## config.mk

```make
export PLATFORM = asap7
export DESIGN_NAME = div_seq_ctrl
export DESIGN_NICKNAME = d
export VERILOG_FILES = /design/src/rtl/div_seq_ctrl.sv
export SDC_FILE = /design/constraint.sdc
export NUM_CORES = 1
export LEC_CHECK = 0
export BUFFER_PORTS_ARGS = -buffer_cell BUFx2_ASAP7_75t_R
export CAP_MARGIN = 15
export CORE_ASPECT_RATIO = 0.75
export CORE_MARGIN = 1
export CORE_UTILIZATION = 35
export CORNER = BC
export CTS_CLUSTER_SIZE = 40
export DETAILED_ROUTE_END_ITERATION = 7
export GPL_ROUTABILITY_DRIVEN = 0
export PLACE_DENSITY = 0.54
export SLEW_MARGIN = 20
export SYNTH_ARGS = -nofsm -noshare
export SYNTH_HDL_FRONTEND = slang
export SYNTH_HIERARCHICAL = 1
export SYNTH_MINIMUM_KEEP_SIZE = 0
export SYNTH_SLANG_ARGS = --single-unit
```

## constraint.sdc

```tcl
# times in ps, capacitances in fF
create_clock -name i_clk -period 1125 [get_ports i_clk]
set_input_delay 225 -clock i_clk [delete_from_list [all_inputs] [get_ports i_clk]]
set_output_delay 225 -clock i_clk [all_outputs]
set_load 0.5 [all_outputs]
```

## src/rtl/div_seq_ctrl.sv

```systemverilog
// Radix-2 restoring divider sequencer around a single 32-bit add/sub unit.
// Serves DIV/DIVU/REM/REMU next to the ALU: one trial subtraction per cycle,
// result held on o_quot/o_rem until the consumer takes it.
// Optional feature macro: DIV_SIGNED_EN (signed operands, FIX state).

// 32-bit add/sub with carry-out and overflow. Carry-lookahead structure is
// left to synthesis; add_sub=1 inverts b so carry_in=1 gives a - b.
module i_adder #(
    parameter int WIDTH = 32
) (
    input  logic [WIDTH-1:0] a,
    input  logic [WIDTH-1:0] b,
    input  logic             add_sub,
    input  logic             carry_in,
    output logic [WIDTH-1:0] sum_dif,
    output logic             c,
    output logic             v
);
    logic [WIDTH-1:0] b_x;

    // Conditionally invert b, add, and derive signed overflow.
    always_comb begin
        b_x          = add_sub ? ~b : b;
        {c, sum_dif} = {1'b0, a} + {1'b0, b_x} + {{WIDTH{1'b0}}, carry_in};
        v            = (a[WIDTH-1] == b_x[WIDTH-1]) && (sum_dif[WIDTH-1] != a[WIDTH-1]);
    end
endmodule

module div_seq_ctrl #(
    parameter int WIDTH = 32,
    parameter int CNT_W = 6
) (
    input  logic             i_clk,
    input  logic             i_rst_n,
    input  logic             i_valid,
    output logic             o_ready,
    input  logic [WIDTH-1:0] i_dividend,
    input  logic [WIDTH-1:0] i_divisor,
    input  logic             i_signed,
    input  logic             i_flush,
    output logic             o_valid,
    input  logic             i_ready,
    output logic [WIDTH-1:0] o_quot,
    output logic [WIDTH-1:0] o_rem,
    output logic             o_div_zero,
    output logic             o_busy
);
`ifdef DIV_SIGNED_EN
    typedef enum logic [1:0] {IDLE, RUN, DONE, FIX} state_t;
`else
    typedef enum logic [1:0] {IDLE, RUN, DONE} state_t;
`endif

    state_t           state;
    logic [CNT_W-1:0] cnt;
    logic [WIDTH-1:0] rem_r;   // partial remainder (its msb is the 33rd bit of the shifted value)
    logic [WIDTH-1:0] q_r;     // dividend shifting out / quotient shifting in
    logic [WIDTH-1:0] d_r;     // divisor magnitude

    logic [WIDTH-1:0] dvd_abs;
    logic [WIDTH-1:0] dvs_abs;

`ifdef DIV_SIGNED_EN
    logic dvd_neg, dvs_neg;
    logic sgn_r, neg_q_r, neg_r_r;
    assign dvd_neg = i_signed & i_dividend[WIDTH-1];
    assign dvs_neg = i_signed & i_divisor[WIDTH-1];
    assign dvd_abs = dvd_neg ? (~i_dividend + 1'b1) : i_dividend;
    assign dvs_abs = dvs_neg ? (~i_divisor + 1'b1) : i_divisor;
`else
    logic signed_unused;
    assign signed_unused = i_signed;
    assign dvd_abs       = i_dividend;
    assign dvs_abs       = i_divisor;
`endif

    // Trial subtraction: shift one dividend bit into the remainder, subtract d.
    logic             msb;
    logic [WIDTH-1:0] t;
    logic [WIDTH-1:0] sum_dif;
    logic             add_c;
    logic             adder_v_unused;
    logic             qbit;
    logic [WIDTH-1:0] rem_nx;
    logic [WIDTH-1:0] q_nx;

    assign msb = rem_r[WIDTH-1];
    assign t   = {rem_r[WIDTH-2:0], q_r[WIDTH-1]};

    i_adder #(.WIDTH(WIDTH)) u_add (
        .a        (t),
        .b        (d_r),
        .add_sub  (1'b1),
        .carry_in (1'b1),
        .sum_dif  (sum_dif),
        .c        (add_c),
        .v        (adder_v_unused)
    );

    // A set shifted-out msb means the 33-bit value already exceeds d.
    assign qbit   = add_c | msb;
    assign rem_nx = qbit ? sum_dif : t;
    assign q_nx   = {q_r[WIDTH-2:0], qbit};

    // Sequencer: state, datapath registers and registered handshake outputs.
    always_ff @(posedge i_clk) begin
        if (!i_rst_n) begin
            state      <= IDLE;
            cnt        <= '0;
            rem_r      <= '0;
            q_r        <= '0;
            d_r        <= '0;
            o_valid    <= 1'b0;
            o_quot     <= '0;
            o_rem      <= '0;
            o_div_zero <= 1'b0;
            o_busy     <= 1'b0;
            o_ready    <= 1'b1;
`ifdef DIV_SIGNED_EN
            sgn_r      <= 1'b0;
            neg_q_r    <= 1'b0;
            neg_r_r    <= 1'b0;
`endif
        end else begin
            case (state)
                IDLE: begin
                    // Flush is meaningless here; an accept always wins.
                    if (i_valid) begin
                        o_ready <= 1'b0;
                        o_busy  <= 1'b1;
                        if (i_divisor == '0) begin
                            state      <= DONE;
                            o_valid    <= 1'b1;
                            o_quot     <= '1;
                            o_rem      <= i_dividend;
                            o_div_zero <= 1'b1;
                        end else begin
                            state      <= RUN;
                            rem_r      <= '0;
                            q_r        <= dvd_abs;
                            d_r        <= dvs_abs;
                            cnt        <= '0;
                            o_div_zero <= 1'b0;
`ifdef DIV_SIGNED_EN
                            sgn_r      <= i_signed;
                            neg_q_r    <= dvd_neg ^ dvs_neg;
                            neg_r_r    <= dvd_neg;
`endif
                        end
                    end
                end
                RUN: begin
                    if (i_flush) begin
                        state   <= IDLE;
                        o_valid <= 1'b0;
                        o_ready <= 1'b1;
                        o_busy  <= 1'b0;
                    end else begin
                        rem_r <= rem_nx;
                        q_r   <= q_nx;
                        cnt   <= cnt + 1'b1;
                        if (cnt == CNT_W'(WIDTH - 1)) begin
`ifdef DIV_SIGNED_EN
                            if (sgn_r) begin
                                state <= FIX;
                            end else begin
                                state   <= DONE;
                                o_valid <= 1'b1;
                                o_quot  <= q_nx;
                                o_rem   <= rem_nx;
                            end
`else
                            state   <= DONE;
                            o_valid <= 1'b1;
                            o_quot  <= q_nx;
                            o_rem   <= rem_nx;
`endif
                        end
                    end
                end
`ifdef DIV_SIGNED_EN
                FIX: begin
                    if (i_flush) begin
                        state   <= IDLE;
                        o_valid <= 1'b0;
                        o_ready <= 1'b1;
                        o_busy  <= 1'b0;
                    end else begin
                        // Restore signs: quotient by sign mismatch, remainder follows dividend.
                        state   <= DONE;
                        o_valid <= 1'b1;
                        o_quot  <= neg_q_r ? (~q_r + 1'b1) : q_r;
                        o_rem   <= neg_r_r ? (~rem_r + 1'b1) : rem_r;
                    end
                end
`endif
                DONE: begin
                    // Flush drops the pending result exactly like a consume.
                    if (i_flush || i_ready) begin
                        state   <= IDLE;
                        o_valid <= 1'b0;
                        o_ready <= 1'b1;
                        o_busy  <= 1'b0;
                    end
                end
                default: begin
                    state   <= IDLE;
                    o_valid <= 1'b0;
                    o_ready <= 1'b1;
                    o_busy  <= 1'b0;
                end
            endcase
        end
    end
endmodule
```

==> results.sh, run 1 <==
export IMPL_final_cells=1793
export IMPL_period_minus_slack_ps=552
export IMPL_grt_util_m3_pct=16.9
export IMPL_yosys_warnings=33
export IMPL_hpwl_um=3100
export IMPL_dr_pass1_iters=5
export IMPL_drt_iter0_drc=455
export IMPL_crit_required_ps=1173
export IMPL_dp_worst_setup_slack_ps=529
export IMPL_final_hold_viol_count=0
export IMPL_slowest_stage="NAND2x1"
export IMPL_dp_cells=1760
export IMPL_core_um2=520
export IMPL_fin_crit_sh_pct=49.1
export IMPL_vias=14400
export IMPL_status="finished clean"
export IMPL_start_util_pct=35.2
export IMPL_setup_tns_ps=0
export IMPL_io_buffers=136
export IMPL_wire_per_inst_um=2.53
export IMPL_cp_cell_sequence="BUFx2 > OR4x1 > OR2x2 > OR5x1 > BUFx3 > NAND2x1 > BUFx3 > OA211x2"
export IMPL_pwr_share_comb_pct=46.7
export IMPL_startpoint_type="input port"
export IMPL_grt_pass1_wl_um=6870
export IMPL_p_sw_share_pct=34.2
export IMPL_cts_buffers=17
export IMPL_syn_avg_cell_area_um2=0.118
export IMPL_die_h_um=21.8
export IMPL_grt_max_degree=141
export IMPL_m4_usage_pct=1.96
export IMPL_postCtsHoldBufs=0
export IMPL_path_clk_slew_ps=11
export IMPL_tightest_slew_ps=245
export IMPL_cellLeakagePower_uw=0.128
export IMPL_syn2layout_area_growth_pct=8.14
export IMPL_rsz0062_at_grt="no"
export IMPL_cap_violations=0
export IMPL_cts_root_buffer="BUFx8"
export IMPL_max_freq_ghz=1.81
export IMPL_cp_top_family="simple AND/OR/NAND/NOR gates"
export IMPL_routed_via_density=8.01
export IMPL_synth_cells=1552
export IMPL_reg2reg_from="d_r[0]"
export IMPL_grt_pass1_vias=12600
export IMPL_ant_nets=0
export IMPL_slew_headroom_pct=23.5
export IMPL_crit_top_cell="BUFx3"
export IMPL_r2r_slack_ps=634
export IMPL_post_cts_resized=0
export IMPL_cts_buffer_depth=2
export IMPL_p_sw_uw=368
export IMPL_hold_worst_slack_ps=36.5
export IMPL_layout_setup_ws_ps=573
export IMPL_finalClockSkew_ps=5.43
export IMPL_clk_latency_ps=62
export IMPL_powerDensity_nw_per_um2=5430
export IMPL_finalWirelength_um=4540
export IMPL_worstSetupEndpointType="register"
export IMPL_ir_drop_mv=2.00
export IMPL_min_from="o_valid"
export IMPL_r2r_end="o_rem[12]"
export IMPL_diodes=0
export IMPL_io_pins=138
export IMPL_cts_setup_buffers=0
export IMPL_cpPeakStageDelay_ps=104
export IMPL_p_seq_share_pct=27.8
export IMPL_die_w_um=28.4
export IMPL_row_count=73
export IMPL_holdPathStages=1
export IMPL_cts_tree="built"
export IMPL_worst_ep_arrival_time_ps=600
export IMPL_drive_gt1_share_pct=35.4
export IMPL_grt_most_used_layer="M2"
export IMPL_drc_errors=0
export IMPL_grt_use_total_pct=8.62
export IMPL_die_area_um2=621
export IMPL_fillers=2609
export IMPL_gr_usage_m2_pct=21.2
export IMPL_crit_path_max_fanout=69
export IMPL_holdCritPathClass="reg -> reg"
export IMPL_hold_end="o_valid"
export IMPL_setup_viol_count_final=0
export IMPL_grt_overflow=0
export IMPL_netlist_area_um2=183
export IMPL_final_nets=1669
export IMPL_p_int_uw=709
export IMPL_clock_sinks=172
export IMPL_crit_buf_inv=3
export IMPL_worstSetupPathType="in -> reg"
export IMPL_clkPwrFrac_pct=25.5
export IMPL_slew_violations=0
export IMPL_htreeDepth=4
export IMPL_r2r_cells=18
==> stage by stage <==
| step | instance area, µm² | power, µW | util, % |
|---|---|---|---|
| 3_5_place_dp | 190 | 807 | 36.6 |
| 2_1_floorplan | 183 | 750 | - |
| 6_report | 198 | 1080 | 38.1 |
| 3_3_place_gp | 190 | 804 | 36.6 |
| 4_1_cts | 198 | 1080 | 38.1 |
| 5_1_grt | 198 | 1110 | 38.1 |
==> flip-flops by register name (all words and copies together) (netlist names) <==
name,count
o_quot,32
rem_r,32
o_busy,1
state,2
o_valid,1
q_r,32
cnt,6
o_div_zero,1
d_r,32
o_ready,1
o_rem,32
==> power groups by stage <==
stage	combinational [µW]	sequential (µW)	clock [µW]
after global routing	525	301	285
final	503	300	275
after CTS	501	300	278
after global placement	497	307	0
after floorplan	443	307	0
after detailed placement	500	307	0
==> area by class of cell <==
type	instances	area [µm²]	area share, %
multi-input cells	1027	114	57.5
inverters	232	10.1	5.12
repair buffers	145	11.0	5.55
tie cells	2	0.0875	0.0441
flip-flops and latches	172	50.2	25.3
clock inverters	8	1.27	0.639
well taps	183	5.34	2.69
clock buffers	24	6.36	3.20
==> layer usage <==
layer / vias to the layer above / wire length, µm
M6: 0 / 0
M3: 669 / 2220
M1: 5564 / -
M7: - / 0
M2: 8014 / 1920
M5: 0 / 114
M4: 121 / 275
==> how the worst max path moves through the flow <==
stage | cells past startpoint | from | slack [ps] | endpoint
global placement | 8 | i_divisor[6] | 527 | rem_r[7]
floorplan | 8 | i_divisor[5] | 710 | q_r[10]
global route | 8 | i_divisor[1] | 566 | q_r[5]
finish | 8 | i_divisor[6] | 573 | q_r[3]
detailed placement | 8 | i_divisor[6] | 529 | q_r[7]
CTS | 8 | i_divisor[6] | 596 | rem_r[2]
==> placed cells by master, fill, tap and decap left out, types with 17 or more instances in the layout <==
master,count
DFFHQNx1,172
NAND2x1,58
XNOR2x2,81
OA221x2,32
INVx1,232
OA21x2,59
AND2x2,71
AND5x1,32
BUFx2,137
AO22x1,37
NOR2x1,19
OA211x2,113
AND3x1,51
AO21x1,237
OR3x1,93
AO221x1,41
BUFx16f,17
Power figures use the tool's default switching activity.
==> run 2, diff against run 1 <==
--- a/config.mk
+++ b/config.mk
@@ -5,6 +5,7 @@
 export SDC_FILE = /design/constraint.sdc
 export NUM_CORES = 1
 export LEC_CHECK = 0
+export ABC_AREA = 1
 export BUFFER_PORTS_ARGS = -buffer_cell BUFx2_ASAP7_75t_R
 export CAP_MARGIN = 15
 export CORE_ASPECT_RATIO = 0.75
==> constraint.sdc (replaced) <==
# times in ps, capacitances in fF
create_clock -name i_clk -period 570 [get_ports i_clk]
set_input_delay 114 -clock i_clk [delete_from_list [all_inputs] [get_ports i_clk]]
set_output_delay 114 -clock i_clk [all_outputs]
set_load 0.5 [all_outputs]
==> run 2 against run 1 <==
Compared with the run above: clock skew increased by 13 ps; setup slack lost 420 ps; first-iteration DRC count fell by 50%; clock power grew 110%; utilization grew 0.90 points; sequential cell count unchanged; critical endpoint is now o_rem[15]; largest power group is now clock.
==> results.sh, run 2 <==
export IMPL_final_hold_viol_count=0
export IMPL_powerDensity_nw_per_um2=7140
export IMPL_mostFrequentLayoutCells="INVx1 (268), OAI21x1 (247), NAND2x1 (219), DFFHQNx1 (172), NOR2x1 (152)"
export IMPL_final_nets=1845
export IMPL_syn2layout_area_growth_pct=10.1
export IMPL_io_buffers=136
export IMPL_cts_buffers=17
export IMPL_dp_cells=1939
export IMPL_dr_pass1_iters=3
export IMPL_holdPathStages=1
export IMPL_r2r_cells=18
export IMPL_holdCritPathClass="reg -> reg"
export IMPL_netlist_area_um2=190
export IMPL_path_clk_slew_ps=12
export IMPL_row_count=74
export IMPL_rsz0062_at_grt="no"
export IMPL_grt_max_degree=77
export IMPL_startpoint_type="register"
export IMPL_cts_tree="built"
export IMPL_worstSetupEndpointType="register"
export IMPL_yosys_warnings=33
export IMPL_postCtsHoldBufs=0
export IMPL_drive_gt1_share_pct=26.3
export IMPL_setup_viol_count_final=0
export IMPL_wire_per_inst_um=2.10
export IMPL_fin_crit_sh_pct=73.1
export IMPL_cts_buffer_depth=2
export IMPL_htreeDepth=4
export IMPL_vias=12900
export IMPL_cellLeakagePower_uw=0.142
export IMPL_grt_pass1_vias=12600
export IMPL_worstSetupPathType="reg -> reg"
export IMPL_layout_commonest_cell="INVx1"
export IMPL_die_h_um=22.2
export IMPL_grt_pass1_wl_um=6520
export IMPL_crit_required_ps=624
export IMPL_io_pins=138
export IMPL_finalClockSkew_ps=18.0
export IMPL_core_um2=537
export IMPL_clk_latency_ps=72
export IMPL_crit_path_max_fanout=28
export IMPL_finalWirelength_um=4130
export IMPL_die_area_um2=642
export IMPL_max_freq_ghz=2.40
export IMPL_ant_nets=0
export IMPL_slew_headroom_pct=36.3
export IMPL_syn_avg_cell_area_um2=0.113
export IMPL_grt_use_total_pct=7.98
export IMPL_setup_tns_ps=0
export IMPL_cts_setup_buffers=0
export IMPL_drc_errors=0
export IMPL_cap_violations=0
export IMPL_die_w_um=28.9
export IMPL_drt_iter0_drc=229
export IMPL_post_cts_resized=0
export IMPL_final_cells=1972
export IMPL_start_util_pct=35.4
export IMPL_tightest_slew_ps=204
export IMPL_clock_sinks=172
export IMPL_totalPowerFinal_uw=1500
export IMPL_slew_violations=0
export IMPL_worst_ep_arrival_time_ps=470
export IMPL_hpwl_um=3250
export IMPL_cts_root_buffer="BUFx8"
export IMPL_synth_cells=1681
export IMPL_grt_overflow=0
export IMPL_period_minus_slack_ps=416
export IMPL_diodes=0
export IMPL_ir_drop_mv=3.10
export IMPL_routed_via_density=6.55
export IMPL_status="finished clean"
==> run 2: through the flow <==
stage	hold WS, ps	setup WS, ps	util (%)	instance area [µm²]
after detailed placement	36.4	152	37.5	201
final	36.3	154	39.0	210
after global routing	37.2	134	39.0	210
after floorplan	35.1	223	-	190
after global placement	36.3	137	37.4	201
after CTS	36.7	172	39.0	209
==> run 2: layer usage <==
layer / vias to the layer above / track usage (%) / wire, µm
M7: - / 0 / 0
M6: 0 / 0 / 0
M5: 0 / 1.46 / 96
M4: 98 / 2.08 / 223
M3: 419 / 15.0 / 1890
M2: 7031 / 20.3 / 1920
M1: 5366 / - / -
==> run 2: power breakdown <==
group	total (µW)	switching (µW)	internal, µW
Clock	578	208	370
Sequential	521	20.0	501
Combinational	398	223	175
Total	1500	450	1050
==> run 2: area by class of cell <==
cell class / count / area [µm²]
timing repair buffer: 159 / 12.7
fill: 2767 / 328
inverter: 274 / 12.1
tie: 4 / 0.175
clock buffer: 27 / 7.25
clock inverter: 5 / 0.671
tap: 186 / 5.42
multi-input combinational: 1145 / 121
sequential: 172 / 50.2
==> run 2: worst max-delay path: stages (launching register included) <==
cell	delay [ps]
DFFHQNx1	42
INVx1	9
XOR2x2	26
FAx1	13
INVx1	18
FAx1	24
OAI21x1	26
AOI21x1	17
NOR3x1	12
NOR2x1	17
OAI21x1	15
NOR2x1	28
BUFx3	41
NAND2x1	20
AO21x1	15
INVx1	10
OR2x2	19
OAI21x1	9
NOR2x1	9
==> run 2: final timing paths <==
path	endpoint	startpoint	slack, ps
max	o_rem[15]	d_r[0]	154
min	d_r[10]	d_r[10]	36
max reg2reg	o_rem[15]	d_r[0]	154
min reg2reg	d_r[10]	d_r[10]	36
==> run 3, diff against run 2 <==
--- a/config.mk
+++ b/config.mk
@@ -5,7 +5,7 @@
 export SDC_FILE = /design/constraint.sdc
 export NUM_CORES = 1
 export LEC_CHECK = 0
-export ABC_AREA = 1
+export ABC_AREA = 0
 export BUFFER_PORTS_ARGS = -buffer_cell BUFx2_ASAP7_75t_R
 export CAP_MARGIN = 15
 export CORE_ASPECT_RATIO = 0.75
@@ -15,7 +15,7 @@
 export CTS_CLUSTER_SIZE = 40
 export DETAILED_ROUTE_END_ITERATION = 7
 export GPL_ROUTABILITY_DRIVEN = 0
-export PLACE_DENSITY = 0.54
+export PLACE_DENSITY = 0.56
 export SLEW_MARGIN = 20
 export SYNTH_ARGS = -nofsm -noshare
 export SYNTH_HDL_FRONTEND = slang
==> constraint.sdc (replaced) <==
# times in ps, capacitances in fF
create_clock -name i_clk -period 370 [get_ports i_clk]
set_input_delay 74 -clock i_clk [delete_from_list [all_inputs] [get_ports i_clk]]
set_output_delay 74 -clock i_clk [all_outputs]
set_load 0.5 [all_outputs]
==> run 3 against run 2 <==
Compared with the run above: the run now ends with setup timing unresolved; maximum frequency grew 4.9%; setup slack worse by 180 ps; critical path depth increased by 1; register-to-register slack worse by 180 ps; routed wire length up 15%; critical path type unchanged; largest power group is now combinational logic.
==> results.sh, run 3 (synthesized netlist as in run 1, its figures left out) <==
export IMPL_status="complete, but fails checks"
export IMPL_violations="setup timing"
export IMPL_syn2layout_area_growth_pct=12.5
export IMPL_die_w_um=28.4
export IMPL_row_count=73
export IMPL_tightest_slew_ps=179
export IMPL_drt_iter0_drc=443
export IMPL_layout_setup_ws_ps=-27.2
export IMPL_drive_gt1_share_pct=39.7
export IMPL_ir_drop_mv=7.02
export IMPL_worstSetupEndpointType="register"
export IMPL_fin_crit_sh_pct=107
export IMPL_ant_nets=0
export IMPL_cts_buffers=17
export IMPL_worst_ep_arrival_time_ps=454
export IMPL_grt_max_degree=99
export IMPL_dr_wl_m4_um=341
export IMPL_start_util_pct=35.2
export IMPL_final_nets=1731
export IMPL_setup_viol_count_final=65
export IMPL_m3_length_um=2290
export IMPL_die_area_um2=621
export IMPL_m2Wirelength_um=1980
export IMPL_grt_use_total_pct=9.04
export IMPL_cap_violations=0
export IMPL_finalWirelength_um=4760
export IMPL_final_hold_viol_count=0
export IMPL_powerDensity_nw_per_um2=16500
export IMPL_slew_violations=0
export IMPL_core_um2=520
export IMPL_htreeDepth=4
export IMPL_cts_buffer_depth=2
export IMPL_clock_sinks=172
export IMPL_cts_root_buffer="BUFx8"
export IMPL_period_minus_slack_ps=397
export IMPL_max_freq_ghz=2.52
export IMPL_crit_path_max_fanout=8
export IMPL_vias=14800
export IMPL_crit_required_ps=427
export IMPL_diodes=0
export IMPL_startpoint_type="register"
export IMPL_routed_via_density=7.99
export IMPL_mostFrequentLayoutCells="AO21x1 (237), INVx1 (232), DFFHQNx1 (172), BUFx2 (135), OA211x2 (113)"
export IMPL_hold_worst_slack_ps=29.9
export IMPL_dp_worst_setup_slack_ps=-31.1
export IMPL_slew_headroom_pct=43.9
export IMPL_io_buffers=136
export IMPL_io_pins=138
export IMPL_grt_overflow=0
export IMPL_dr_pass1_iters=4
export IMPL_grt_pass1_wl_um=7160
export IMPL_rsz0062_at_grt="yes"
export IMPL_hpwl_um=3430
export IMPL_grt_pass1_vias=13100
export IMPL_path_clk_slew_ps=13
export IMPL_cts_tree="built"
export IMPL_layout_commonest_cell="AO21x1"
export IMPL_worstSetupPathType="reg -> reg"
export IMPL_die_h_um=21.8
export IMPL_finalClockSkew_ps=9.35
export IMPL_holdCritPathClass="in -> reg"
export IMPL_fillers=2654
export IMPL_clk_latency_ps=66
export IMPL_cellLeakagePower_uw=0.135
export IMPL_wire_per_inst_um=2.57
export IMPL_drc_errors=0
==> run 3: changes by cell type in the layout (fill, tap and decap cells not counted), moves of 49 or more <==
cell	previous run	this run
OAI21x1	247	8
OR3x1	1	93
AOI21x1	148	9
NAND2x1	219	58
OA211x2	1	113
AND2x2	122	71
XNOR2x2	23	81
OA21x2	10	59
NOR2x1	152	19
AO21x1	82	237
XOR2x2	70	10
==> run 3: through the flow <==
| step | instances | instance area (µm²) | util (%) | setup TNS (ps) | power, µW |
|---|---|---|---|---|---|
| 6_report | 1855 | 206 | 39.7 | -1160 | 3400 |
| 4_1_cts | 1853 | 206 | 39.6 | -845 | 3390 |
| 3_3_place_gp | 1815 | 196 | 37.6 | -995 | 2500 |
| 5_1_grt | 1855 | 206 | 39.7 | -2005 | 3500 |
| 2_1_floorplan | 1553 | 184 | - | -1540 | 2280 |
| 3_5_place_dp | 1815 | 196 | 37.6 | -1102 | 2510 |
==> run 3: final timing paths <==
check,start,end,slack (ps),depth (start not counted)
setup / recovery,d_r[0],o_rem[24],-27,19
hold / removal,i_flush,cnt[5],30,3
setup reg to reg,d_r[0],o_rem[24],-27,19
hold reg to reg,o_valid,o_valid,36,1
==> run 3: metal layers <==
metal	track usage, %	vias to the layer above
M1	-	5687
M2	22.1	8203
M3	17.6	782
M4	1.86	139
M5	2.45	4
M6	0	0
M7	0	-
==> run 3: cell type report <==
cell class,instances,area [µm²],share of cell area [%]
Multi-Input combinational cell,1027,114,55.5
Sequential cell,172,50.2,24.3
Timing Repair Buffer,207,17.0,8.23
Inverter,232,10.1,4.92
Tap cell,183,5.34,2.59
Clock buffer,17,5.31,2.57
Clock inverter,15,3.91,1.89
Tie cell,2,0.0875,0.0424
==> run 3: report_power, final <==
| group | total (µW) | leakage (µW) | switching, µW | internal [µW] |
|---|---|---|---|---|
| Sequential | 915 | 0.0279 | 34.5 | 880 |
| Combinational | 1610 | 0.100 | 786 | 829 |
| Clock | 866 | 0.00731 | 403 | 463 |
| Total | 3400 | 0.135 | 1220 | 2170 |
==> run 3: critical path, cell delays in order, from the launching register on <==
cell and delay [ps]:
DFFHQNx1 36, INVx1 10, XOR2x2 27, FAx1 16, INVx1 14, FAx1 18
AND2x2 20, MAJx2 21, OR4x1 29, AO31x2 16, AND3x1 16, OR3x1 24
NAND2x1 11, AO21x1 20, INVx1 7, AND4x2 20, BUFx3 22, AO22x2 22
OR3x1 21, OA221x2 22
==> run 3: repair_timing <==
| action | 4_1_cts | 5_1_grt |
|---|---|---|
| gates resized for setup | 36 | 15 |
| gates cloned | 5 | 2 |
| pin swaps | 17 | 1 |
| endpoints found under the setup margin | 64 | 65 |
| hold buffers | 0 | 0 |
| setup buffers | 1 | 0 |
